==> config.mk <==
export PLATFORM = asap7
export DESIGN_NAME = spi_mitm_bus
export DESIGN_NICKNAME = d
export VERILOG_FILES = /design/src/rtl/spi_mitm_bus.sv
export SDC_FILE = /design/constraint.sdc
export NUM_CORES = 1
export LEC_CHECK = 0
export BUFFER_PORTS_ARGS = -buffer_cell BUFx2_ASAP7_75t_R
export CORE_ASPECT_RATIO = 1.75
export CORE_MARGIN = 1
export CORE_UTILIZATION = 35
export CORNER = WC
export DETAILED_ROUTE_END_ITERATION = 12
export SYNTH_ARGS = -nofsm -noshare
export SYNTH_HDL_FRONTEND = slang
export SYNTH_SLANG_ARGS = --single-unit
==> constraint.sdc <==
# times in ps, capacitances in fF
create_clock -name sys_clk -period 1440 [get_ports sys_clk]
set_input_delay 360 -clock sys_clk [delete_from_list [all_inputs] [get_ports sys_clk]]
set_output_delay 360 -clock sys_clk [all_outputs]
set_load 0.5 [all_outputs]
==> src/rtl/spi_mitm_bus.sv <==
// spi_mitm_bus: man-in-the-middle tap on a mode-0 SPI bus.
//
// In IDLE the block passes MOSI/MISO through untouched. Once a session is
// started it requests a word decision (eval), waits for the MITM logic to
// answer (eval_done), then shifts one word. During that word each direction
// carries either the real line or a latched fake word, and the real bits are
// captured. A finished word is published on real_*_data together with a fresh
// eval pulse.
//
// Ports
//   sys_clk, rst                  system clock, async active-high reset
//   bus_sclk, bus_cs_n            raw SPI clock / chip select from the master
//   mosi_in, miso_in              raw SPI data from master / slave
//   mosi_out, miso_out            SPI data toward slave / master
//   mitm_start, mitm_done         session start / end pulses
//   fake_mosi_data/_select        replacement word for MOSI and its enable
//   fake_miso_data/_select        replacement word for MISO and its enable
//   data_size                     word length in bits (1..MAX_DATA_SIZE)
//   eval_done                     MITM logic has set up the next word
//   real_mosi_data/real_miso_data last captured word, right-aligned
//   eval                          one-cycle request for the next word decision
//   busy, cfg_err, overrun        session active / sticky bad size / sticky overrun
//
// Build option: SPI_OVERRUN_DETECT_EN enables the sticky overrun flag for
// SCLK activity while no word is armed; without it overrun is tied low.
//
// state | meaning
// IDLE  | transparent pass-through, waiting for mitm_start
// PREP  | eval pulse to request the first word decision
// WAIT  | waiting for eval_done from the MITM logic
// LOAD  | latch fake words, selects and word size
// SHIFT | word in flight: inject/capture on SCLK edges

module spi_mitm_bus #(
    parameter int MAX_DATA_SIZE   = 9,
    parameter int DATA_SIZE_WIDTH = $clog2(MAX_DATA_SIZE + 1)
) (
    input  logic                       sys_clk,
    input  logic                       rst,
    input  logic                       bus_sclk,
    input  logic                       bus_cs_n,
    input  logic                       mosi_in,
    input  logic                       miso_in,
    output logic                       mosi_out,
    output logic                       miso_out,
    input  logic                       mitm_start,
    input  logic                       mitm_done,
    input  logic [MAX_DATA_SIZE-1:0]   fake_miso_data,
    input  logic [MAX_DATA_SIZE-1:0]   fake_mosi_data,
    input  logic [DATA_SIZE_WIDTH-1:0] data_size,
    input  logic                       fake_miso_select,
    input  logic                       fake_mosi_select,
    input  logic                       eval_done,
    output logic [MAX_DATA_SIZE-1:0]   real_miso_data,
    output logic [MAX_DATA_SIZE-1:0]   real_mosi_data,
    output logic                       eval,
    output logic                       busy,
    output logic                       cfg_err,
    output logic                       overrun
);

    typedef enum logic [2:0] {S_IDLE, S_PREP, S_WAIT, S_LOAD, S_SHIFT} state_t;

    state_t r_state, w_state_nxt;

    logic [1:0] r_sclk_sync, r_cs_sync, r_mosi_sync, r_miso_sync;
    logic       r_sclk_d, r_cs_d;

    logic [MAX_DATA_SIZE-1:0]   r_fake_mosi, r_fake_miso, r_cap_mosi, r_cap_miso;
    logic                       r_fake_mosi_sel, r_fake_miso_sel;
    logic [DATA_SIZE_WIDTH-1:0] r_size, r_bit_cnt, r_idx;
    logic                       r_eval, r_cfg_err;

    logic w_sclk_rise, w_sclk_fall, w_cs_low, w_cs_rise, w_size_bad;

    // Synchronizers reset to an idle bus so no spurious edge appears at release.
    always_ff @(posedge sys_clk or posedge rst) begin
        if (rst) begin
            r_sclk_sync <= 2'b00;
            r_cs_sync   <= 2'b11;
            r_mosi_sync <= 2'b00;
            r_miso_sync <= 2'b00;
            r_sclk_d    <= 1'b0;
            r_cs_d      <= 1'b1;
        end else begin
            r_sclk_sync <= {r_sclk_sync[0], bus_sclk};
            r_cs_sync   <= {r_cs_sync[0], bus_cs_n};
            r_mosi_sync <= {r_mosi_sync[0], mosi_in};
            r_miso_sync <= {r_miso_sync[0], miso_in};
            r_sclk_d    <= r_sclk_sync[1];
            r_cs_d      <= r_cs_sync[1];
        end
    end

    assign w_sclk_rise = r_sclk_sync[1] & ~r_sclk_d;
    assign w_sclk_fall = ~r_sclk_sync[1] & r_sclk_d;
    assign w_cs_low    = ~r_cs_sync[1];
    assign w_cs_rise   = r_cs_sync[1] & ~r_cs_d;
    assign w_size_bad  = (data_size == '0) ||
                         (data_size > DATA_SIZE_WIDTH'(MAX_DATA_SIZE));

    always_ff @(posedge sys_clk or posedge rst) begin
        if (rst) r_state <= S_IDLE;
        else     r_state <= w_state_nxt;
    end

    always_comb begin
        w_state_nxt = r_state;
        case (r_state)
            S_IDLE:  if (mitm_start) w_state_nxt = S_PREP;
            S_PREP:  w_state_nxt = S_WAIT;
            S_WAIT:  if (eval_done) w_state_nxt = S_LOAD;
            S_LOAD:  w_state_nxt = w_size_bad ? S_IDLE : S_SHIFT;
            S_SHIFT: if (r_bit_cnt == '0) w_state_nxt = S_WAIT;
            default: w_state_nxt = S_IDLE;
        endcase
        if (mitm_done) w_state_nxt = S_IDLE;
    end

    always_ff @(posedge sys_clk or posedge rst) begin
        if (rst) begin
            r_fake_mosi     <= '0;
            r_fake_miso     <= '0;
            r_fake_mosi_sel <= 1'b0;
            r_fake_miso_sel <= 1'b0;
            r_size          <= '0;
            r_bit_cnt       <= '0;
            r_idx           <= '0;
            r_cap_mosi      <= '0;
            r_cap_miso      <= '0;
            real_mosi_data  <= '0;
            real_miso_data  <= '0;
            r_eval          <= 1'b0;
            r_cfg_err       <= 1'b0;
        end else begin
            // Registered so the word-done pulse lines up with the new real_*_data.
            r_eval <= ((r_state == S_IDLE)  && (w_state_nxt == S_PREP)) ||
                      ((r_state == S_SHIFT) && (w_state_nxt == S_WAIT));
            case (r_state)
                S_IDLE: begin
                    if (mitm_start) r_cfg_err <= 1'b0;
                end
                S_LOAD: begin
                    r_fake_mosi     <= fake_mosi_data;
                    r_fake_miso     <= fake_miso_data;
                    r_fake_mosi_sel <= fake_mosi_select;
                    r_fake_miso_sel <= fake_miso_select;
                    r_size          <= data_size;
                    r_bit_cnt       <= data_size;
                    r_idx           <= data_size - DATA_SIZE_WIDTH'(1);
                    r_cap_mosi      <= '0;
                    r_cap_miso      <= '0;
                    if (w_size_bad) r_cfg_err <= 1'b1;
                end
                S_SHIFT: begin
                    if (r_bit_cnt == '0) begin
                        if (w_state_nxt == S_WAIT) begin
                            real_mosi_data <= r_cap_mosi;
                            real_miso_data <= r_cap_miso;
                        end
                    end else if (w_cs_rise) begin
                        // Master abandoned the word: rearm for a full retry.
                        r_cap_mosi <= '0;
                        r_cap_miso <= '0;
                        r_bit_cnt  <= r_size;
                        r_idx      <= r_size - DATA_SIZE_WIDTH'(1);
                    end else if (w_cs_low) begin
                        if (w_sclk_rise) begin
                            r_cap_mosi <= {r_cap_mosi[MAX_DATA_SIZE-2:0], r_mosi_sync[1]};
                            r_cap_miso <= {r_cap_miso[MAX_DATA_SIZE-2:0], r_miso_sync[1]};
                            r_bit_cnt  <= r_bit_cnt - DATA_SIZE_WIDTH'(1);
                        end
                        if (w_sclk_fall && (r_idx != '0)) r_idx <= r_idx - DATA_SIZE_WIDTH'(1);
                    end
                end
                default: ;
            endcase
        end
    end

`ifdef SPI_OVERRUN_DETECT_EN
    logic r_overrun;

    always_ff @(posedge sys_clk or posedge rst) begin
        if (rst) begin
            r_overrun <= 1'b0;
        end else if ((r_state == S_IDLE) && mitm_start) begin
            r_overrun <= 1'b0;
        end else if (((r_state == S_PREP) || (r_state == S_WAIT) || (r_state == S_LOAD)) &&
                     w_sclk_rise && w_cs_low) begin
            r_overrun <= 1'b1;
        end
    end

    assign overrun = r_overrun;
`else
    assign overrun = 1'b0;
`endif

    // Injection only while a word is armed; every other state is transparent.
    always_comb begin
        mosi_out = mosi_in;
        miso_out = miso_in;
        if (r_state == S_SHIFT) begin
            if (r_fake_mosi_sel) mosi_out = r_fake_mosi[r_idx];
            if (r_fake_miso_sel) miso_out = r_fake_miso[r_idx];
        end
    end

    assign eval    = r_eval;
    assign busy    = (r_state != S_IDLE);
    assign cfg_err = r_cfg_err;

endmodule

; ---- Word-level counts from Yosys, hierarchy flattened
; Index checks and enable logic that the tools add are counted.
[classes]
addsub = 4
n_mul = 0
div_mod_pow = 0
order_cmp = 2
eq_ne = 12
shifts = 0
n_mux = 37
bitwise = 6
reduce_logical = 16
[ops]
columns = cell, n
row1 = $mux W9, 8
row2 = $pmux W9 S2, 2
row3 = $mux W4, 8
row4 = $pmux W4 S2, 2
row5 = $sub A4 B1 Y4 const B, 4
row6 = $mux W3, 5
row7 = $pmux W3 S5, 1
row8 = $eq A3 B2 Y1 const B, 3
row9 = $bmux W1 S4, 2
row10 = $logic_not A4 Y1, 2
row11 = $mux W1, 8
row12 = $reduce_and A4 Y1, 2
row13 = $eq A3 B1 Y1 const B, 2
row14 = $ne A2 B2 Y1 const B, 3
row15 = $ne A3 B3 Y1 const B, 2
row16 = $reduce_and A3 Y1, 2
row17 = $lt A4 B5 Y1 const B, 1
row18 = $gt A4 B4 Y1 const B, 1
row19 = $reduce_bool A2 Y1, 2
row20 = $reduce_bool A4 Y1, 1
row21 = $and A1 B1 Y1, 3
row22 = $eq A3 B3 Y1 const B, 1
row23 = $logic_and A1 B1 Y1, 3
row24 = $logic_not A3 Y1, 1
row25 = other kinds (5), 8
[totals]
register_bits = 83
latchBits = 0
mem_bits_rw = 0
rom_bits = 0
in_bits = 33
wordCells = 97
memories = 0

; ---- Depth between registers and ports, before layout
; Gate-level depths: netlist (run 1).
[depth]
ltp_word = 8
ltp_mapped = 8

; ---- Least setup slack after synthesis (run 1)
; OpenSTA, ideal clock, no wires.
[synth_timing]
path_type = in2out
from = input port miso_in
to = output port miso_out
t_arrival_ps = 391.6
setup_slack_ps = 688.4
cell_stages = 1
path_buffers = 0
cell_sequence = OA21x2
[synth_between]
elab_chain_len = 2
[synth_lines]
columns = element, line_no
row1 = from (decl), 43  ; input logic miso_in,
row2 = $mux W1, 206  ; if (r_fake_miso_sel) miso_out = r_fake_miso[r_idx];
row3 = $mux W1 *, 204  ; if (r_state == S_SHIFT) begin
row4 = to (decl), 45  ; output logic miso_out,
; Mark *: on every way between the ends. The rest lies on a longest branch, timed or not.

; ---- Worst setup path in the final report (run 1)
[layout_timing]
from = register r_idx[0]
to = output port miso_out
[layout_between]
elab_chain_len = 4
[layout_lines]
columns = element, line_no
row1 = from (decl), 71  ; logic [DATA_SIZE_WIDTH-1:0] r_size, r_bit_cnt, r_idx;
row2 = from (signal assigned), 150  ; r_idx <= data_size - DATA_SIZE_WIDTH'(1);
row3 = from (signal assigned), 166  ; r_idx <= r_size - DATA_SIZE_WIDTH'(1);
row4 = from (signal assigned), 173  ; if (w_sclk_fall && (r_idx != '0)) r_idx <= r_idx - DATA_SIZE_WIDTH'(1);
row5 = $bmux W1 S4, 206
row6 = $mux W1 (implied by the code), 206
row7 = $mux W1, 206
row8 = $mux W1, 204
; No other way between the ends. The select of a mux whose other input is x is not followed.

==> out/qor.txt, run 1 <==
Status: finished clean
Largest net degree at the start of global routing: 59
Root buffer cell: BUFx4
Most used cell, CP: OA211x2
Placed Area: 70.84 sq um
Layout Skew: 7.485 ps
Clk pin slew, worst setup/hold paths: 40 ps
Final period util: 0.6420
Vias: 3954
Setup bufs post-CTS: 0
Hold_buf cts: 0
Port bufs: 55
Number of diodes: 0
Peak supply drop: 634.8 uV
Finished Layout Cells: 663
Final GP Congestion: 0.5092
Slew @ Worst Pin: 237.1 ps
Mapped Cells: 402
Fraction of layout cells with a size suffix above 1: 0.3140
Compound-Gate Fraction of Synth Area: 0.2344
Tot Pwr: 155.4 uW
Final Setup Violations: 0
PostCTS Resize Cnt: 0
Worst path slowest cell: DFFASRHQNx1
Unrepaired setup endpoints after global routing: false
Critical path required time: 1080 ps
LEAKAGE: 676.7 nW
Row count: 64
P&R area growth vs syn: 19.17%
Final Hold Viols: 0
Leading area contributor after synthesis: DFFASRHQNx1
M2 WL: 349 um
Initial core utilization: 0.3562
Dpl hpwl: 839.2 um
DRT iter0 DRCs: 75
Post-synthesis adder-cell area fraction: 0
Synth Cell Area: 61.15 sq um
Max Cap Viol: 0
Cell family with most CP delay: flip-flops
Area share of the largest cell type after synthesis: 0.5145
TritonCTS Buffers: 9
Max incr delay on CP: 154 ps
Cells after DPL: 647
Simple logic cell fraction of the synthesized area: 0.1764
DR pass1 iterations: 2
Worst setup SP type: flop
Post-Route WL: 1.108 mm
Critical Path Fanout Max: 13
I/O pin total: 57
Total gr overflow: 0
Setup slack after placement: 618.6 ps
Die area: 233.6 sq um
M4 WL: 63 um
Combinational family with the most area after synthesis: compound AO/OA/AOI/OAI gates
Mean post-synth cell area: 0.1521 sq um
Post-synthesis xor/xnor area fraction: 0.005246
Chip width: 11.99 um
Wire per inst: 1.671 um
Total clock sinks: 83
Final Critical Period: 924.5 ps
Main flop type after synthesis: DFFASRHQNx1
Worst EP arrival: 564 ps
Worst slew margin: 0.2590
Die height: 19.48 um
Nets: 563
Setup ws final: 515.6 ps
Worst skew pair latency: 96 ps
Fin. max-slew vios: 0
Vias in the first global route: 3771
H-tree Lvls: 3
Worst hold-check path type: flop to flop
Top post-synthesis cells by area: DFFASRHQNx1 (51%), OA21x2 (8.8%), NAND2x1 (8.0%)
TritonCTS clock tree: done
Buf/Inv on CP: 2
Clock buffer depth: 2
Setup TNS: 0 ps
F_max: 1.082 GHz
Synth Warn #: 1
Fin util: 0.4244
Vias per cell: 5.964
M3 routed WL: 647 um
Hold Slack: 62.82 ps
Crit path cell chain: INVx1 -> OA211x2 -> OA211x2 -> OR5x1 -> OA21x2 -> BUFx2
#FFs+latches synth: 83
Pwr Density: 2133 nW/um^2
FFs w/ async S/R, synth: 1.000
Synth cell types: 36
Core region area: 171.7 sq um
Crit path kind: flop to primary output
First-pass GRT wire length: 1.820 mm
Final Cell Area: 72.87 sq um
Sequential area share after synthesis: 0.5145
Tot GR Track Use: 0.06017
Crit end category: primary output
Residual DRC: 0
Number of routed nets with antenna violations: 0
==> cells in the mapped netlist (2+ instances only) <==
library cell  count
OR3x1            25
OA211x2          16
OAI21x1          23
INVx1            47
OA31x2            3
OR4x1             4
AO21x1           15
AO31x2            4
OA21x2           53
INVx2             2
AND2x2            7
AND4x1            3
AND3x1           10
AOI22x1           2
BUFx3             6
BUFx6f            2
BUFx2            16
NAND2x1          56
NOR2x1            5
OR5x1             3
DFFASRHQNx1      83
AOI21x1           2
AO221x1           2
==> path summary, 6_finish.rpt <==
kind	startpoint	endpoint	slack, ps	cells after the start
worst max-delay path	r_idx[0]$_DFFE_PP0P_	miso_out	516	6
worst min-delay path	r_mosi_sync[0]$_DFF_PP0_	r_mosi_sync[1]$_DFF_PP0_	63	1
worst max register to register	r_state[2]$_DFF_PP0_	r_bit_cnt[0]$_DFFE_PP0P_	870	6
worst min register to register	r_mosi_sync[0]$_DFF_PP0_	r_mosi_sync[1]$_DFF_PP0_	63	1
max in group asynchronous	rst	r_cs_sync[1]$_DFF_PP1_	891	3
min in group asynchronous	rst	r_miso_sync[0]$_DFF_PP0_	303	2
==> cell type report <==
| cell class | count | area, sq um |
|---|---|---|
| Tie cell | 84 | 3.674 |
| Tap cell | 128 | 3.732 |
| Multi-Input combinational cell | 244 | 25.44 |
| Timing Repair Buffer | 59 | 4.316 |
| Fill cell | 919 | 98.82 |
| Clock buffer | 11 | 1.298 |
| Clock inverter | 5 | 0.7290 |
| Sequential cell | 83 | 31.46 |
| Inverter | 49 | 2.216 |
==> where the power goes <==
part | internal (mW) | switching (mW) | total, mW
Sequential | 0.0588 | 0.0138 | 0.0728
Clock | 0.0147 | 0.0197 | 0.0345
Combinational | 0.0288 | 0.0190 | 0.0482
==> sequential cells by signal (all words and copies together), names as in the netlist <==
signal,count
r_fake_mosi,9
r_state,3
r_idx,4
real_mosi_data,9
r_fake_miso_sel,1
r_cs_d,1
r_cap_mosi,9
r_fake_miso,9
eval,1
r_sclk_d,1
r_bit_cnt,4
r_sclk_sync,2
r_size,4
r_miso_sync,2
r_fake_mosi_sel,1
cfg_err,1
r_cs_sync,2
r_mosi_sync,2
r_cap_miso,9
real_miso_data,9
==> routing by layer <==
layer | up-vias | track usage | share of wire
M5 | 0 | 0.02799 | 0.043
M1 | 1524 | - | -
M4 | 43 | 0.01527 | 0.057
M3 | 167 | 0.1388 | 0.58
M2 | 2220 | 0.1081 | 0.31
M6 | 0 | 0 | 0
M7 | - | 0 | 0
==> cell usage in the layout, fill, tap and decap left out, types with 2 or more instances in the layout <==
cell type	netlist	layout
INVx1	47	46
AND4x1	3	3
BUFx4	0	9
AND3x1	10	10
DFFASRHQNx1	83	83
INVx4	0	3
AO31x2	4	4
OA21x2	53	53
AOI22x1	2	2
OR4x1	4	4
NOR2x1	5	5
OA211x2	16	16
INVx6	0	2
NAND2x1	56	56
AND2x2	7	7
TIEHIx1	1	83
OAI21x1	23	23
OR3x1	25	25
AO221x1	2	2
BUFx2	16	58
OA31x2	3	3
OR5x1	3	3
AO21x1	15	15
AOI21x1	2	2
INVx2	2	2
==> kinds of logic (layout without fill, tap and decap cells) <==
logic type	Yosys count	count (layout)
DFF	83	83
and+or+nand+nor	118	118
buffers and inverters	73	124
other	2	84
AOI/OAI and AO/OA	124	124
xor gates and xnor gates	2	2
Note: power is estimated with default switching activity, not from simulation.
==> run 2: changes to the inputs <==
- ABC_AREA: unset -> 1
- clock period: 1440 -> 800 ps (I/O delays scaled with it)
==> out/qor.txt, run 2 <==
Hold Path Stages: 1 (unchanged)
Most used cell, CP: AO21x1
Port bufs: 55 (unchanged)
Worst r2r src: r_state[0]$_DFF_PP0_
Clk pin slew, worst setup/hold paths: 41 ps (about the same)
Fraction of layout cells with a size suffix above 1: 0.2070 (-0.1071)
Worst slew margin: 0.3363 (+0.07734)
Grt M2 use: 0.1131 (+0.004911)
Final GP Congestion: 0.5366 (+5.4%)
Filler cell count: 937 (+2.0%)
Max incr delay on CP: 154 ps (about the same)
Die height: 19.83 um (+1.8%)
Critical path required time: 600 ps (-480 ps)
LEAKAGE: 654.3 nW (-3.3%)
Core region area: 178.2 sq um (+3.8%)
Final Critical Period: 705.8 ps
Crit path cell chain: INVx2 -> AO21x1 -> AO21x1 -> AO21x1 -> AND2x2 -> AOI21x1 -> BUFx2
Final period util: 0.8823
Vias: 3969 (+0.38%)
P&R area growth vs syn: 16.83%
Setup slack after placement: 202.0 ps (-416.6 ps)
Count leader, synth: DFFASRHQNx1
Cell family with most CP delay: flip-flops
F_max: 1.417 GHz
Wire per inst: 1.600 um (-4.3%)
Layout Skew: 6.659 ps (-0.8264 ps)
Grt peak-use layer: M3
Row count: 65 (+1.6%)
Number of routed nets with antenna violations: 0 (unchanged)
Tot GR Track Use: 0.05873 (-0.001438)
Synth cell types: 32 (-11%)
Worst setup SP type: flop
Largest net degree at the start of global routing: 59 (unchanged)
Worst path slowest cell: DFFASRHQNx1
Vias in the first global route: 3828 (+1.5%)
TritonCTS Buffers: 9 (unchanged)
Hold Slack: 62.51 ps (-0.3077 ps)
M3 routed WL: 622 um (-3.9%)
Fin. max-slew vios: 0 (unchanged)
Clock buffer depth: 2 (unchanged)
Leading area contributor after synthesis: DFFASRHQNx1
Post-Route WL: 1.128 mm (+1.8%)
Die area: 241.7 sq um (+3.5%)
TritonCTS clock tree: done
Vias per cell: 5.630 (-5.6%)
M4 WL: 67 um (+6.3%)
PostCTS Resize Cnt: 0 (unchanged)
Reg2Reg Depth: 6 (unchanged)
First-pass GRT wire length: 1.834 mm (+0.77%)
Nets: 603 (+7.1%)
RR Endpoint: r_cap_mosi[1]$_DFFE_PP0P_
FFs w/ async S/R, synth: 1.000 (unchanged)
M2 WL: 387 um (+11%)
Most frequent cells in the layout: DFFASRHQNx1 (83), TIEHIx1 (83), INVx1 (69), BUFx2 (60), OAI21x1 (56)
HP Start: r_mosi_sync[0]$_DFF_PP0_
GR Util M4: 0.01766 (+0.002391)
Slew @ Worst Pin: 212.4 ps (-24.75 ps)
Area share of the largest cell type after synthesis: 0.4947 (-0.01982)
Synth cell count leaders: DFFASRHQNx1 (83), INVx1 (70), OAI21x1 (56), AO21x1 (53), NOR2x1 (41)
Final Hold Viols: 0 (unchanged)
Sequential area share after synthesis: 0.4947 (-0.01982)
Pwr Density: 3670 nW/um^2 (+72%)
FF-to-FF setup slack: 215 ps (-654 ps)
#FFs+latches synth: 83 (unchanged)
Worst skew pair latency: 94 ps (-2 ps)
Total clock sinks: 83 (unchanged)
Setup TNS: 0 ps (unchanged)
Crit path kind: flop to primary output
Synth Cell Area: 63.60 sq um (+4.0%)
Number of diodes: 0 (unchanged)
Critical path depth: 7 (+1)
Setup ws final: 94.16 ps (-421.4 ps)
Mapped Cells: 441 (+9.7%)
Dpl hpwl: 853.6 um (+1.7%)
I/O pin total: 57 (unchanged)
Worst hold-check path type: flop to flop
Initial core utilization: 0.3570 (+0.0008042)
DR pass1 iterations: 2 (unchanged)
Synth Warn #: 1 (unchanged)
Mean post-synth cell area: 0.1442 sq um (-5.2%)
Buf/Inv on CP: 2 (unchanged)
DRT iter0 DRCs: 92 (+23%)
Total gr overflow: 0 (unchanged)
Setup bufs post-CTS: 0 (unchanged)
M3 Use GR: 0.1323 (-0.006444)
Hold_buf cts: 0 (unchanged)
Crit end category: primary output
H-tree Lvls: 3 (unchanged)
Root buffer cell: BUFx4
Main flop type after synthesis: DFFASRHQNx1
Tot Pwr: 272.7 uW (+75%)
Hold endpoint: r_mosi_sync[1]$_DFF_PP0_
Fin util: 0.4170 (-0.007402)
Unrepaired setup endpoints after global routing: false
Worst EP arrival: 506 ps (-59 ps)
Critical Path Fanout Max: 11 (-2)
Peak supply drop: 958.3 uV (+51%)
Chip width: 12.19 um (+1.7%)
Status: finished clean
Residual DRC: 0 (unchanged)
Max Cap Viol: 0 (unchanged)
Top post-synthesis cells by area: DFFASRHQNx1 (49%), OAI21x1 (10%), AO21x1 (7.3%)
Final Setup Violations: 0 (unchanged)
run 2: where the power goes:
part	total (mW)	switching, mW	internal (mW)	leakage, nW
registers	0.128	0.0205	0.107	196
clock network	0.0569	0.0341	0.0228	26.5
logic	0.0879	0.0425	0.0450	432
total	0.273	0.0971	0.175	654
run 2: final cells by class:
type | count | area (sq um) | share of cell area
Clock buffer | 11 | 1.166 | 0.01570
Clock inverter | 5 | 0.4520 | 0.006083
Inverter | 76 | 3.601 | 0.04847
Multi-Input combinational cell | 256 | 25.76 | 0.3467
Sequential cell | 83 | 31.46 | 0.4235
Tap cell | 130 | 3.791 | 0.05102
Tie cell | 84 | 3.674 | 0.04945
Timing Repair Buffer | 60 | 4.389 | 0.05907
run 2: worst max-delay path by stage:
| stage | start | end | slack [ps] |
|---|---|---|---|
| CTS | r_idx[0]$_DFFE_PP0P_ | mosi_out | 92 |
| global placement | r_idx[0]$_DFFE_PP0P_ | mosi_out | 206 |
| finish | r_idx[0]$_DFFE_PP0P_ | mosi_out | 94 |
| detailed placement | r_idx[0]$_DFFE_PP0P_ | mosi_out | 202 |
| floorplan | rst | r_cs_d$_DFF_PP1_ | 88 |
| global route | r_idx[0]$_DFFE_PP0P_ | mosi_out | 75 |
run 2: cell families (layout without fill, tap and decap cells):
group,Yosys count,in the layout,share of synthesized area
other cells,2,84,0.001376
xor+xnor,3,3,0.007565
compound gates,142,142,0.2341
flops,83,83,0.4947
buf+inv,100,152,0.09904
simple gates,111,111,0.1632
run 2: through the flow:
stage	instance area [sq um]	std cells
floorplan	67.18	523
global placement	72.68	689
detailed placement	72.68	689
CTS	74.30	705
global route	74.30	705
finish	74.30	705
run 2: worst register-to-register path, delay by kind of cell, from the launching register on:
family / cells / stage delay (ps)
simple gates: 4 / 293
compound gates: 2 / 167
flops: 1 / 116
run 2: per-layer routing:
layer,part of all wire,up-vias
M6,0,0
M3,0.55,158
M1,-,1568
M7,0,-
M4,0.059,44
M5,0.043,0
M2,0.34,2199
